==> config.mk <==
export PLATFORM = asap7
export DESIGN_NAME = conv_seq_ctrl
export DESIGN_NICKNAME = d
export VERILOG_FILES = /design/src/rtl/conv_seq_ctrl.sv
export SDC_FILE = /design/constraint.sdc
export NUM_CORES = 1
export LEC_CHECK = 0
export BUFFER_PORTS_ARGS = -buffer_cell BUFx2_ASAP7_75t_R
export CORE_ASPECT_RATIO = 1.5
export CORE_MARGIN = 1.2
export CORE_UTILIZATION = 56
export CORNER = TC
export CTS_BUF_LIST = BUFx8_ASAP7_75t_R
export DETAILED_ROUTE_END_ITERATION = 7
export PLACE_DENSITY = 0.79
export SETUP_SLACK_MARGIN = 30.0
export SYNTH_ARGS = -nofsm -noshare
export SYNTH_HDL_FRONTEND = slang
export SYNTH_SLANG_ARGS = --single-unit
==> constraint.sdc <==
# times in ps, capacitances in fF
create_clock -name i_clk -period 445 [get_ports i_clk]
set_clock_uncertainty 15 [all_clocks]
set_input_delay 22.25 -clock i_clk [delete_from_list [all_inputs] [get_ports i_clk]]
set_output_delay 22.25 -clock i_clk [all_outputs]
set_load 10 [all_outputs]
==> src/rtl/conv_seq_ctrl.sv <==
// Sequencer for the 3x3 2-channel FP16 convolution datapath: walks output positions, tracks kernel latency.
// Optional stall counter enabled by defining CONV_SEQ_CTRL_PERF_EN.
module conv_seq_ctrl #(
  parameter int DIM_W      = 8,
  parameter int ADDR_W     = 16,
  parameter int KERNEL_LAT = 6
) (
  input  logic              i_clk,
  input  logic              i_rst,
  input  logic              i_start,
  input  logic [DIM_W-1:0]  i_cfg_h,
  input  logic [DIM_W-1:0]  i_cfg_w,
  output logic              o_busy,
  output logic              o_done,
  output logic              o_err,
  output logic              o_wgt_load,
  output logic              o_win_req,
  output logic [DIM_W-1:0]  o_win_row,
  output logic [DIM_W-1:0]  o_win_col,
  input  logic              i_win_gnt,
  output logic              o_ofmap_valid,
  output logic [ADDR_W-1:0] o_ofmap_addr,
  output logic [31:0]       o_perf_stall_cnt
);

  typedef enum logic [2:0] {
    S_IDLE,
    S_WLOAD,
    S_RUN,
    S_DRAIN,
    S_DONE
  } state_t;

  state_t r_state;
  state_t w_next;

  logic [DIM_W-1:0]      r_oh;
  logic [DIM_W-1:0]      r_ow;
  logic [DIM_W-1:0]      r_row;
  logic [DIM_W-1:0]      r_col;
  logic [KERNEL_LAT-1:0] r_vsr;
  logic [KERNEL_LAT-1:0] w_vsr_next;
  logic [ADDR_W-1:0]     r_addr;
  logic                  r_err;
  logic                  w_cfg_bad;
  logic                  w_accept;
  logic                  w_grant;
  logic                  w_col_wrap;
  logic                  w_last_win;

  assign w_cfg_bad  = (i_cfg_h < DIM_W'(3)) || (i_cfg_w < DIM_W'(3));
  assign w_accept   = (r_state == S_IDLE) && i_start && !w_cfg_bad;
  assign w_grant    = (r_state == S_RUN) && i_win_gnt;
  assign w_col_wrap = (r_col == r_ow - DIM_W'(1));
  assign w_last_win = (r_row == r_oh - DIM_W'(1)) && w_col_wrap;
  // Drain ends as soon as the last valid leaves the pipe, so done lands one cycle after it.
  assign w_vsr_next = (r_vsr << 1) | KERNEL_LAT'(w_grant);

  always_ff @(posedge i_clk) begin
    if (i_rst) r_state <= S_IDLE;
    else       r_state <= w_next;
  end

  always_comb begin
    w_next     = r_state;
    o_busy     = 1'b0;
    o_done     = 1'b0;
    o_wgt_load = 1'b0;
    o_win_req  = 1'b0;
    case (r_state)
      S_IDLE: begin
        if (w_accept) w_next = S_WLOAD;
      end
      S_WLOAD: begin
        o_busy     = 1'b1;
        o_wgt_load = 1'b1;
        w_next     = S_RUN;
      end
      S_RUN: begin
        o_busy    = 1'b1;
        o_win_req = 1'b1;
        if (i_win_gnt && w_last_win) w_next = S_DRAIN;
      end
      S_DRAIN: begin
        o_busy = 1'b1;
        if (w_vsr_next == '0) w_next = S_DONE;
      end
      S_DONE: begin
        o_done = 1'b1;
        w_next = S_IDLE;
      end
      default: w_next = S_IDLE;
    endcase
  end

  always_ff @(posedge i_clk) begin
    if (i_rst) begin
      r_oh   <= '0;
      r_ow   <= '0;
      r_row  <= '0;
      r_col  <= '0;
      r_vsr  <= '0;
      r_addr <= '0;
      r_err  <= 1'b0;
    end else begin
      r_err <= (r_state == S_IDLE) && i_start && w_cfg_bad;
      r_vsr <= w_vsr_next;
      if (w_accept) begin
        r_oh <= i_cfg_h - DIM_W'(2);
        r_ow <= i_cfg_w - DIM_W'(2);
      end
      if (r_state == S_WLOAD) begin
        r_row <= '0;
        r_col <= '0;
      end else if (w_grant) begin
        if (w_col_wrap) begin
          r_col <= '0;
          r_row <= r_row + DIM_W'(1);
        end else begin
          r_col <= r_col + DIM_W'(1);
        end
      end
      if (r_state == S_WLOAD)  r_addr <= '0;
      else if (o_ofmap_valid)  r_addr <= r_addr + ADDR_W'(1);
    end
  end

  assign o_win_row     = o_win_req ? r_row : '0;
  assign o_win_col     = o_win_req ? r_col : '0;
  assign o_ofmap_valid = r_vsr[KERNEL_LAT-1];
  assign o_ofmap_addr  = r_addr;
  assign o_err         = r_err;

`ifdef CONV_SEQ_CTRL_PERF_EN
  logic [31:0] r_stall_cnt;

  // Saturating count of request cycles the fetch unit left ungranted.
  always_ff @(posedge i_clk) begin
    if (i_rst)                                                   r_stall_cnt <= '0;
    else if (w_accept)                                           r_stall_cnt <= '0;
    else if ((r_state == S_RUN) && !i_win_gnt && (r_stall_cnt != '1)) r_stall_cnt <= r_stall_cnt + 32'd1;
  end

  assign o_perf_stall_cnt = r_stall_cnt;
`else
  assign o_perf_stall_cnt = '0;
`endif

endmodule

==> flow_summary.ini, run 1 <==
[outcome]
status = completed

[yosys]
yosys.cell_types.count = 30
postSynthAreaPerCell_um2 = 0.125
netlist_instances = 394
ys_ff_latch = 58
synth-seq-area-share = 0.344
ys_warn_count = 1
synthesis.area_um2 = 49.1

[power]
ir_worst_vdd_uv = 2470
seq_power_share = 0.411
pwr-share-clk = 0.289
power.static_leakage_nw = 49.0
sw_share = 0.319
cell_pwr_density_mw_per_mm2 = 7980
p_switching_mw = 0.143
internal-power_mw = 0.306
p_comb_frac = 0.301

[finish]
area_of_all_placed_cells_without_fillers_um2 = 56.3
filler_cell_count = 472
final-instance-count-excl-fill = 540
final-seq-area_um2 = 16.9
areaGrowthSynthToFinish_pct = 14.6
final_util = 0.673
final_nets = 475
multiInputGateArea_um2 = 27.2
fraction_of_layout_instances_using_a_drive_strength_above_1 = 0.365
n_antenna_cell = 0

[cts]
cts.clk_slew.worst_paths_ps = 13
post_cts.repair.setup_buffers = 0
postCtsResizedCells = 0
clock_latency_ps = 52
cts-htree-levels = 3
clock-root-buffer = BUFx8
cts_tree = done
cts.path.max_buffers = 2
clock-sinks = 58
numCtsBuffers = 9

[placement]
io_buffer_count = 57
placed_cell_area_um2 = 54.1
place_congestion = 0.527
post-dp-hpwl_um = 698
placed_cells_incl_taps = 522

[timing]
hold_violations = 0
setup_viol = 0
period_needed_ps = 376
tightestPinTransition_ps = 122
final_max_slew_viol_count = 0
finalCritPeriodShare = 0.845
fmax_ghz = 2.66
rsz0062_at_grt = no
timing.setup.tns_ps = 0
maxSlewHeadroom = 0.620

[critical_path]
cp.arrival_ps = 401
path_class = reg2reg
reg2reg_slack_ps = 69
cp-startpoint = r_ow[0]$_SDFFE_PP0P_
path_max_fanout = 14
worstPathRequired_ps = 470
rr_startpoint = r_ow[0]$_SDFFE_PP0P_
worstReg2RegEnd = r_state[0]$_SDFFE_PP0P_
critical_path.endpoint_type = flip-flop
cp-start-kind = flip-flop
crit_path_end = r_state[0]$_SDFFE_PP0P_
r2r_cells = 6

[grt]
global_route.usage.total = 0.0767
grt_start_max_net_pins = 17
via_count_of_the_first_global_routing_pass = 3295
grt_first_pass_wirelength_mm = 1.39
globalRouteOverflowTotal = 0

[drt]
drt.antenna.violating_nets = 0
detailroute.via_count = 3287
routed_via_density = 6.09
post-route-drc-count = 0
dr.pass1.iters = 3
route.final.wire_length_um = 853
drtIter0Drc = 71
route.detailed.wl_per_inst_um = 1.58

[min_path]
holdCritPathClass = in2reg

[floorplan]
dieHeight_um = 13.9
ios = 90
die_x_extent_um = 10.0
initial_cell_density_of_the_core = 0.587
num_rows = 41
floorplan.core_area_um2 = 83.7
fp.dieArea_um2 = 139

[flow_run]
drv_cap = 0
[cells by family after synthesis]
logic type | count (synthesis) | share of synthesized area
buffers and inverters | 83 | 0.101
flip-flops | 58 | 0.344
AND/OR/NAND/NOR | 165 | 0.309
AO/OA/AOI/OAI | 51 | 0.126
other | 1 | 0.000890
XOR/XNOR | 36 | 0.118
[stage by stage]
step / hold slack (ps) / power, mW / setup slack, ps
after detailed placement: 38.4 / 0.323 / 65.0
final: 0.986 / 0.449 / 69.2
after global routing: 1.16 / 0.463 / 60.9
after floorplan: 26.7 / 0.312 / 91.8
after global placement: 37.6 / 0.322 / 71.8
after CTS: 0.334 / 0.451 / 70.3
[how the worst min path moves through the flow]
stage	slack, ps	cells past startpoint	endpoint	startpoint
floorplan	27	1	r_oh[0]$_SDFFE_PP0P_	i_cfg_h[0]
global placement	38	1	r_vsr[3]$_SDFF_PP0_	r_vsr[2]$_SDFF_PP0_
detailed placement	38	1	r_vsr[1]$_SDFF_PP0_	r_vsr[0]$_SDFF_PP0_
CTS	0.3	4	o_err$_SDFF_PP0_	i_cfg_h[7]
global route	1	3	r_ow[1]$_SDFFE_PP0P_	i_cfg_w[1]
finish	1	4	o_err$_SDFF_PP0_	i_cfg_h[7]
[registers in the layout (all words and copies together) (netlist names)]
| register | cells |
|---|---|
| r_row | 8 |
| r_vsr | 6 |
| r_col | 8 |
| r_oh | 8 |
| r_state | 3 |
| o_err | 1 |
| o_ofmap_addr | 16 |
| r_ow | 8 |
[worst max-delay path: stages, from the launching register on]
cell and delay (ps):
DFFHQNx1 74, AND5x1 57, AND5x1 50, OR3x1 21
AND4x1 77, AND4x1 48, AO21x1 20
[Yosys cell counts, drive strengths merged]
library cell / count / area, µm²
NAND2: 32 / 2.80
OR4: 8 / 0.816
OR5: 5 / 0.583
NOR2: 23 / 2.01
AND4: 7 / 0.714
OA21: 5 / 0.510
AND2: 23 / 2.01
TIELO: 1 / 0.0437
AOI211: 4 / 0.700
XOR2: 12 / 1.92
OAI21: 10 / 1.17
OA211: 16 / 1.87
AND3: 32 / 2.80
XNOR2: 24 / 3.86
AO211: 1 / 0.233
AO21: 9 / 0.787
OAI22: 1 / 0.146
AOI21: 2 / 0.233
DFFHQN: 58 / 16.9
AO221: 1 / 0.146
BUF: 46 / 3.37
NOR3: 2 / 0.321
AOI221: 2 / 0.408
INV: 37 / 1.62
NAND3: 2 / 0.321
AND5: 4 / 0.467
OR2: 12 / 1.05
OR3: 15 / 1.31
[layer usage]
layer  up-vias  global-route usage  wire length (µm)
M7           -                   0                 0
M6           0                   0                 0
M5           0              0.0337                40
M4          52              0.0343                72
M3         162               0.166               439
M2        1698               0.139               301
M1        1375                   -                 -
[cell usage in the layout, fill, tap and decap left out, types with 9 or more instances in the layout]
cell,instances
AND2x2,23
AND3x1,32
AO21x1,9
BUFx2,61
BUFx8,10
DFFHQNx1,58
INVx1,41
NAND2x1,32
NOR2x1,23
OA211x2,16
OAI21x1,10
OR2x2,12
OR3x1,15
TIELOx1,32
XNOR2x2,23
XOR2x2,12
[area by class of cell]
class | count | area share
multi-input cells | 252 | 0.483
clock buffers | 10 | 0.0311
well taps | 82 | 0.0425
flip-flops and latches | 58 | 0.300
tie cells | 32 | 0.0249
clock inverters | 4 | 0.00311
inverters | 37 | 0.0287
repair buffers | 65 | 0.0862
[power groups by stage]
stage          sequential (mW)  clock [mW]  combinational [mW]
6_report                 0.185       0.130               0.135
5_1_grt                  0.185       0.136               0.141
4_1_cts                  0.185       0.131               0.135
3_5_place_dp             0.189           0               0.134
3_3_place_gp             0.188           0               0.134
2_1_floorplan            0.185           0               0.127
[what timing repair did]
item / 4_1_cts / 5_1_grt
endpoints found under the hold margin: 12 / 0
hold buffers: 4 / 0
setup endpoints to repair: 0 / 0
Note: power is estimated with default switching activity, not from simulation.
==> run 2, diff against run 1 <==
--- a/config.mk
+++ b/config.mk
@@ -5,14 +5,15 @@
 export SDC_FILE = /design/constraint.sdc
 export NUM_CORES = 1
 export LEC_CHECK = 0
+export ABC_AREA = 1
 export BUFFER_PORTS_ARGS = -buffer_cell BUFx2_ASAP7_75t_R
 export CORE_ASPECT_RATIO = 1.5
 export CORE_MARGIN = 1.2
-export CORE_UTILIZATION = 56
+export CORE_UTILIZATION = 52
 export CORNER = TC
 export CTS_BUF_LIST = BUFx8_ASAP7_75t_R
 export DETAILED_ROUTE_END_ITERATION = 7
-export PLACE_DENSITY = 0.79
+export PLACE_DENSITY = 0.76
 export SETUP_SLACK_MARGIN = 30.0
 export SYNTH_ARGS = -nofsm -noshare
 export SYNTH_HDL_FRONTEND = slang
==> constraint.sdc (replaced) <==
# times in ps, capacitances in fF
create_clock -name i_clk -period 314 [get_ports i_clk]
set_clock_uncertainty 15 [all_clocks]
set_input_delay 15.7 -clock i_clk [delete_from_list [all_inputs] [get_ports i_clk]]
set_output_delay 15.7 -clock i_clk [all_outputs]
set_load 10 [all_outputs]
==> run 2 against run 1 <==
Effect of this change: the flow now finishes with violations (setup timing); worst setup slack worse by 86 ps; worst hold slack better by 0.29 ps; cell count is 28% higher; clock power is 69% higher; sequential share of layout area is 5.8 points lower.
==> flow_summary.ini, run 2 <==
[outcome]
status = complete, but fails checks
failing_checks = setup timing

[finish]
layout.cells.most_common_list = 64 x BUFx2, 62 x INVx1, 58 x DFFHQNx1
area_of_all_placed_cells_without_fillers_um2 = 69.8
final_nets = 614
final-instance-count-excl-fill = 691
final_util = 0.671
layout_commonest_cell = BUFx2
n_antenna_cell = 0
fraction_of_layout_instances_using_a_drive_strength_above_1 = 0.416
areaGrowthSynthToFinish_pct = 25.7
filler_cell_count = 547
largest_reg_flops = 16

[drt]
post-route-drc-count = 0
drtIter0Drc = 31
route.final.wire_length_mm = 1.05
route.detailed.wl_per_inst_um = 1.51
detailroute.via_count = 3972
drt.antenna.violating_nets = 0
dr.pass1.iters = 3
routed_via_density = 5.75

[min_path]
holdPathStages = 4
holdCritPathClass = in2reg

[cts]
cts_tree = done
cts.clk_slew.worst_paths_ps = 14
cts-htree-levels = 3
clock_latency_ps = 53
clock-sinks = 58
numCtsBuffers = 9
clock-root-buffer = BUFx8
cts.path.max_buffers = 2

[critical_path]
cp-start-kind = flip-flop
cp.arrival_ps = 357
r2r_cells = 11
reg2reg_slack_ps = -17
worstPathRequired_ps = 340
path_max_fanout = 6
path_class = reg2reg
critical_path.endpoint_type = flip-flop

[placement]
placed_cell_area_um2 = 64.3
io_buffer_count = 57
placed_cells_incl_taps = 644
place_congestion = 0.541
post-dp-hpwl_um = 845
post-place-ws_ps = -22.0

[timing]
rsz0062_at_grt = yes
finalCritPeriodShare = 1.05
tightestPinTransition_ps = 108
setup_viol = 17
timing.setup.tns_ps = -172
final_max_slew_viol_count = 0
fmax_ghz = 3.02
period_needed_ps = 331
hold_violations = 0
maxSlewHeadroom = 0.662
hold-worst-slack_ps = 1.27
timing.final.ws_setup_ps = -16.6

[yosys]
post-synth-top-area-fraction = 0.305
postSynth.topFlopCell = DFFHQNx1
yosys.cell_types.count = 33
synth-seq-area-share = 0.305
synth_area_leaders = DFFHQNx1 30%, NOR2x1 8.0%, OA21x2 6.6%
netlist_instances = 470
synthMostInstantiatedCell = INVx1
ys_ff_latch = 58
ys_warn_count = 1
synth_common_cells = 70 x INVx1, 58 x DFFHQNx1, 51 x NOR2x1
postSynthAreaPerCell_um2 = 0.118
synthesis.area_um2 = 55.5
synth_top_area_cell = DFFHQNx1
synth_async_reset_ratio = 0

[floorplan]
floorplan.core_area_um2 = 104
ios = 90
initial_cell_density_of_the_core = 0.534
num_rows = 46
fp.dieArea_um2 = 163
dieHeight_um = 15.1
die_x_extent_um = 10.8

[grt]
grt_first_pass_wirelength_mm = 1.72
grt_start_max_net_pins = 19
globalRouteOverflowTotal = 0
global_route.usage.total = 0.0798
via_count_of_the_first_global_routing_pass = 3933

[power]
power.total_mw = 0.990
ir_worst_vdd_uv = 3380
cell_pwr_density_mw_per_mm2 = 14200
power.static_leakage_nw = 65.1

[flow_run]
drv_cap = 0
## run 2: changes by cell type in the layout (fill, tap and decap cells not counted), sizes merged, moves of 13 or more
cell	before	now
OA211	16	0
XNOR2	24	4
AOI21	2	15
OA21	5	36
NOR2	23	58
INV	41	77
BUF	75	137
## run 2: cells by family (layout without fill, tap and decap cells)
family,after synthesis,after routing,share of synthesized area
other,1,32,0.000788
buffers and inverters,117,214,0.122
and+or+nand+nor,178,179,0.322
DFF,58,58,0.305
AOI/OAI and AO/OA,92,92,0.181
xor gates and xnor gates,24,24,0.0693
## run 2: routing by layer
metal | vias up | track usage | routed length, µm
M3 | 161 | 0.180 | 569
M6 | 0 | 0 | 0
M5 | 0 | 0.0271 | 41
M1 | 1685 | - | -
M7 | - | 0 | 0
M4 | 48 | 0.0298 | 61
M2 | 2078 | 0.147 | 373
## run 2: path summary, 6_finish.rpt
kind	start	endpoint
worst min-delay path	i_cfg_h[7]	r_oh[7]$_SDFFE_PP0P_
worst min register to register	r_vsr[0]$_SDFF_PP0_	r_vsr[1]$_SDFF_PP0_
worst max-delay path	r_ow[1]$_SDFFE_PP0P_	r_row[7]$_SDFFE_PP0P_
worst max register to register	r_ow[1]$_SDFFE_PP0P_	r_row[7]$_SDFFE_PP0P_
## run 2: power by group
part	internal [mW]	switching, mW	leakage, nW	total (mW)
sequential	0.261	0.0216	12.8	0.283
clock	0.133	0.0868	3.17	0.220
combinational	0.194	0.294	49.1	0.487
total	0.588	0.402	65.1	0.990
## run 2: critical path, cell delays in order, from the launching register on
cell and delay [ps]:
DFFHQNx1 61, NAND2x2 32, NOR2x2 22, NAND2x2 21
NOR2x2 15, OAI21x1 16, AOI21x1 18, NAND3x2 27
NOR2x2 25, BUFx6f 31, NOR2x2 10, OA21x2 21
## run 2: cell type report
type / count / area (µm²) / share of cell area
clock buffers: 12 / 2.10 / 0.0301
clock inverters: 4 / 0.292 / 0.00418
inverters: 73 / 3.43 / 0.0491
multi-input cells: 295 / 32.6 / 0.467
flip-flops and latches: 58 / 16.9 / 0.242
well taps: 92 / 2.68 / 0.0384
tie cells: 32 / 1.40 / 0.0201
repair buffers: 125 / 10.4 / 0.149
## run 2: repair_timing
item,CTS,global route
pin swaps,7,6
endpoints found under the setup margin,39,43
hold endpoints to repair,25,1
hold buffers,23,1
setup buffers,3,3
cloned,1,0
gates resized for setup,10,20
==> run 3, diff against run 2 <==
--- a/config.mk
+++ b/config.mk
@@ -11,7 +11,7 @@
 export CORE_MARGIN = 1.2
 export CORE_UTILIZATION = 52
 export CORNER = TC
-export CTS_BUF_LIST = BUFx8_ASAP7_75t_R
+export CTS_BUF_LIST = BUFx4_ASAP7_75t_R
 export DETAILED_ROUTE_END_ITERATION = 7
 export PLACE_DENSITY = 0.76
 export SETUP_SLACK_MARGIN = 30.0
==> run 3 against run 2 <==
Effect of this change: the flow still finishes with violations (setup timing); core utilization is 1.1 points higher; non-clock buffer count is 16 higher; first-iteration DRC count stayed put; routed wire length is 1.6% higher; via count is 1.6% higher; total power is 6.0% lower; global-route usage is 0.22 points higher; cell count is 2.3% higher; maximum frequency hardly changed; clock power is 35% lower; worst setup slack worse by 0.092 ps; critical path depth is 1 higher; largest power group unchanged.
==> flow_summary.ini, run 3 (synthesized netlist as in run 2, its figures left out) <==
[timing]
timing.final.ws_setup_ps = -16.7
period_needed_ps = 331
maxSlewHeadroom = 0.662
setup_viol = 17
final_max_slew_viol_count = 0
hold_violations = 0
fmax_ghz = 3.02
timing.setup.tns_ps = -160
rsz0062_at_grt = yes
finalCritPeriodShare = 1.05
hold-worst-slack_ps = 1.59
tightestPinTransition_ps = 108

[floorplan]
ios = 90
fp.dieArea_um2 = 163
floorplan.core_area_um2 = 104
die_x_extent_um = 10.8
num_rows = 46
initial_cell_density_of_the_core = 0.534
dieHeight_um = 15.1

[min_path]
holdCritPathClass = in2reg

[critical_path]
worstPathRequired_ps = 347
critical_path.max_stage_delay_ps = 62
cp.arrival_ps = 363
worstPathCellList = NAND2x2, NOR2x2, NAND2x2, NOR2x2, NAND2x1, AOI21x1, NOR2x2, NAND3x2, NOR2x2, BUFx6f, AOI21x1, AOI211x1
path_class = reg2reg
cp-start-kind = flip-flop
critical_path.endpoint_type = flip-flop
crit_top_cell = NOR2x2
critical-path-slowest-cell = DFFHQNx1
reg2reg_slack_ps = -17
path_max_fanout = 6

[finish]
areaGrowthSynthToFinish_pct = 27.7
n_antenna_cell = 0
final_util = 0.682
fraction_of_layout_instances_using_a_drive_strength_above_1 = 0.434
layout.cells.most_common_list = 76 x BUFx2, 62 x INVx1, 58 x DFFHQNx1
largest_reg_flops = 16
final-instance-count-excl-fill = 707
final_nets = 630
layout_commonest_cell = BUFx2
area_of_all_placed_cells_without_fillers_um2 = 70.9

[drt]
routed_via_density = 5.71
detailroute.via_count = 4037
routedLengthm2_um = 373
drtIter0Drc = 31
route.detailed.wl_per_inst_um = 1.50
route.final.wire_length_mm = 1.06
routed-wl-m4_um = 62
wl_m3_um = 582
post-route-drc-count = 0
drt.antenna.violating_nets = 0
dr.pass1.iters = 4

[grt]
globalRouteOverflowTotal = 0
grt_first_pass_wirelength_mm = 1.77
grt_util_m4 = 0.0253
grt_start_max_net_pins = 19
via_count_of_the_first_global_routing_pass = 4065
top_usage_layer = M3
groute.layer.m2.usage = 0.149
global_route.usage.total = 0.0821
global_route.usage.m3 = 0.189

[placement]
io_buffer_count = 57
placed_cells_incl_taps = 644
post-dp-hpwl_um = 845
place_congestion = 0.541
placed_cell_area_um2 = 64.3

[cts]
cts.path.max_buffers = 2
clock_latency_ps = 63
clock-sinks = 58
cts_tree = done
cts.clk_slew.worst_paths_ps = 20
numCtsBuffers = 9
cts-htree-levels = 3
clock-root-buffer = BUFx4

[power]
cell_pwr_density_mw_per_mm2 = 13100
power.static_leakage_nw = 67.7
ir_worst_vdd_uv = 3300

[outcome]
status = complete, but fails checks
failing_checks = setup timing

[flow_run]
drv_cap = 0
-- run 3: changes by cell type in the layout (fill, tap and decap cells not counted), sizes merged --
| cell | change |
|---|---|
| INV | +3 |
| BUF | +13 |
-- run 3: metrics by stage --
stage | worst slack (ps) | power, mW
finish | -16.7 | 0.931
global route | -29.8 | 0.963
CTS | -18.2 | 0.929
detailed placement | -22.0 | 0.767
global placement | -16.4 | 0.760
floorplan | -28.8 | 0.701
-- run 3: report_power, final --
| part | internal, mW | switching [mW] | total, mW |
|---|---|---|---|
| sequential | 0.259 | 0.0220 | 0.281 |
| combinational | 0.209 | 0.298 | 0.508 |
| clock | 0.0581 | 0.0842 | 0.142 |
-- run 3: path summary, 6_finish.rpt --
| path | start | depth (start not counted) | endpoint |
|---|---|---|---|
| min reg2reg | r_vsr[3]$_SDFF_PP0_ | 1 | r_vsr[4]$_SDFF_PP0_ |
| min | i_rst | 5 | r_oh[4]$_SDFFE_PP0P_ |
| max reg2reg | r_ow[1]$_SDFFE_PP0P_ | 12 | r_row[5]$_SDFFE_PP0P_ |
| max | r_ow[1]$_SDFFE_PP0P_ | 12 | r_row[5]$_SDFFE_PP0P_ |
-- run 3: layer usage --
metal / vias to the layer above / part of all wire
M1: 1717 / -
M3: 167 / 0.55
M6: 0 / 0
M5: 0 / 0.041
M4: 55 / 0.058
M7: - / 0
M2: 2098 / 0.35
-- run 3: what timing repair did --
item                                   4_1_cts  5_1_grt
resized for setup                           21       36
cloned                                       2        0
endpoints found under the hold margin       27        1
hold buffers                                34        1
setup endpoints to repair                   39       45
setup buffers                                7        3
pin swaps                                   12        6
-- run 3: layout make-up --
class                           instances  area [µm²]
Clock buffer                            9       0.919
Clock inverter                          7       0.467
Fill cell                             542        33.1
Inverter                               73        3.44
Multi-Input combinational cell        295        32.7
Sequential cell                        58        16.9
Tap cell                               92        2.68
Tie cell                               32        1.40
Timing Repair Buffer                  141        12.3
-- run 3: critical path, delay by kind of cell (launching register included) --
kind / cells / cell delay (ps)
AND/OR/NAND/NOR: 8 / 162
flip-flops: 1 / 62
AO/OA/AOI/OAI: 3 / 43
buffers and inverters: 1 / 29
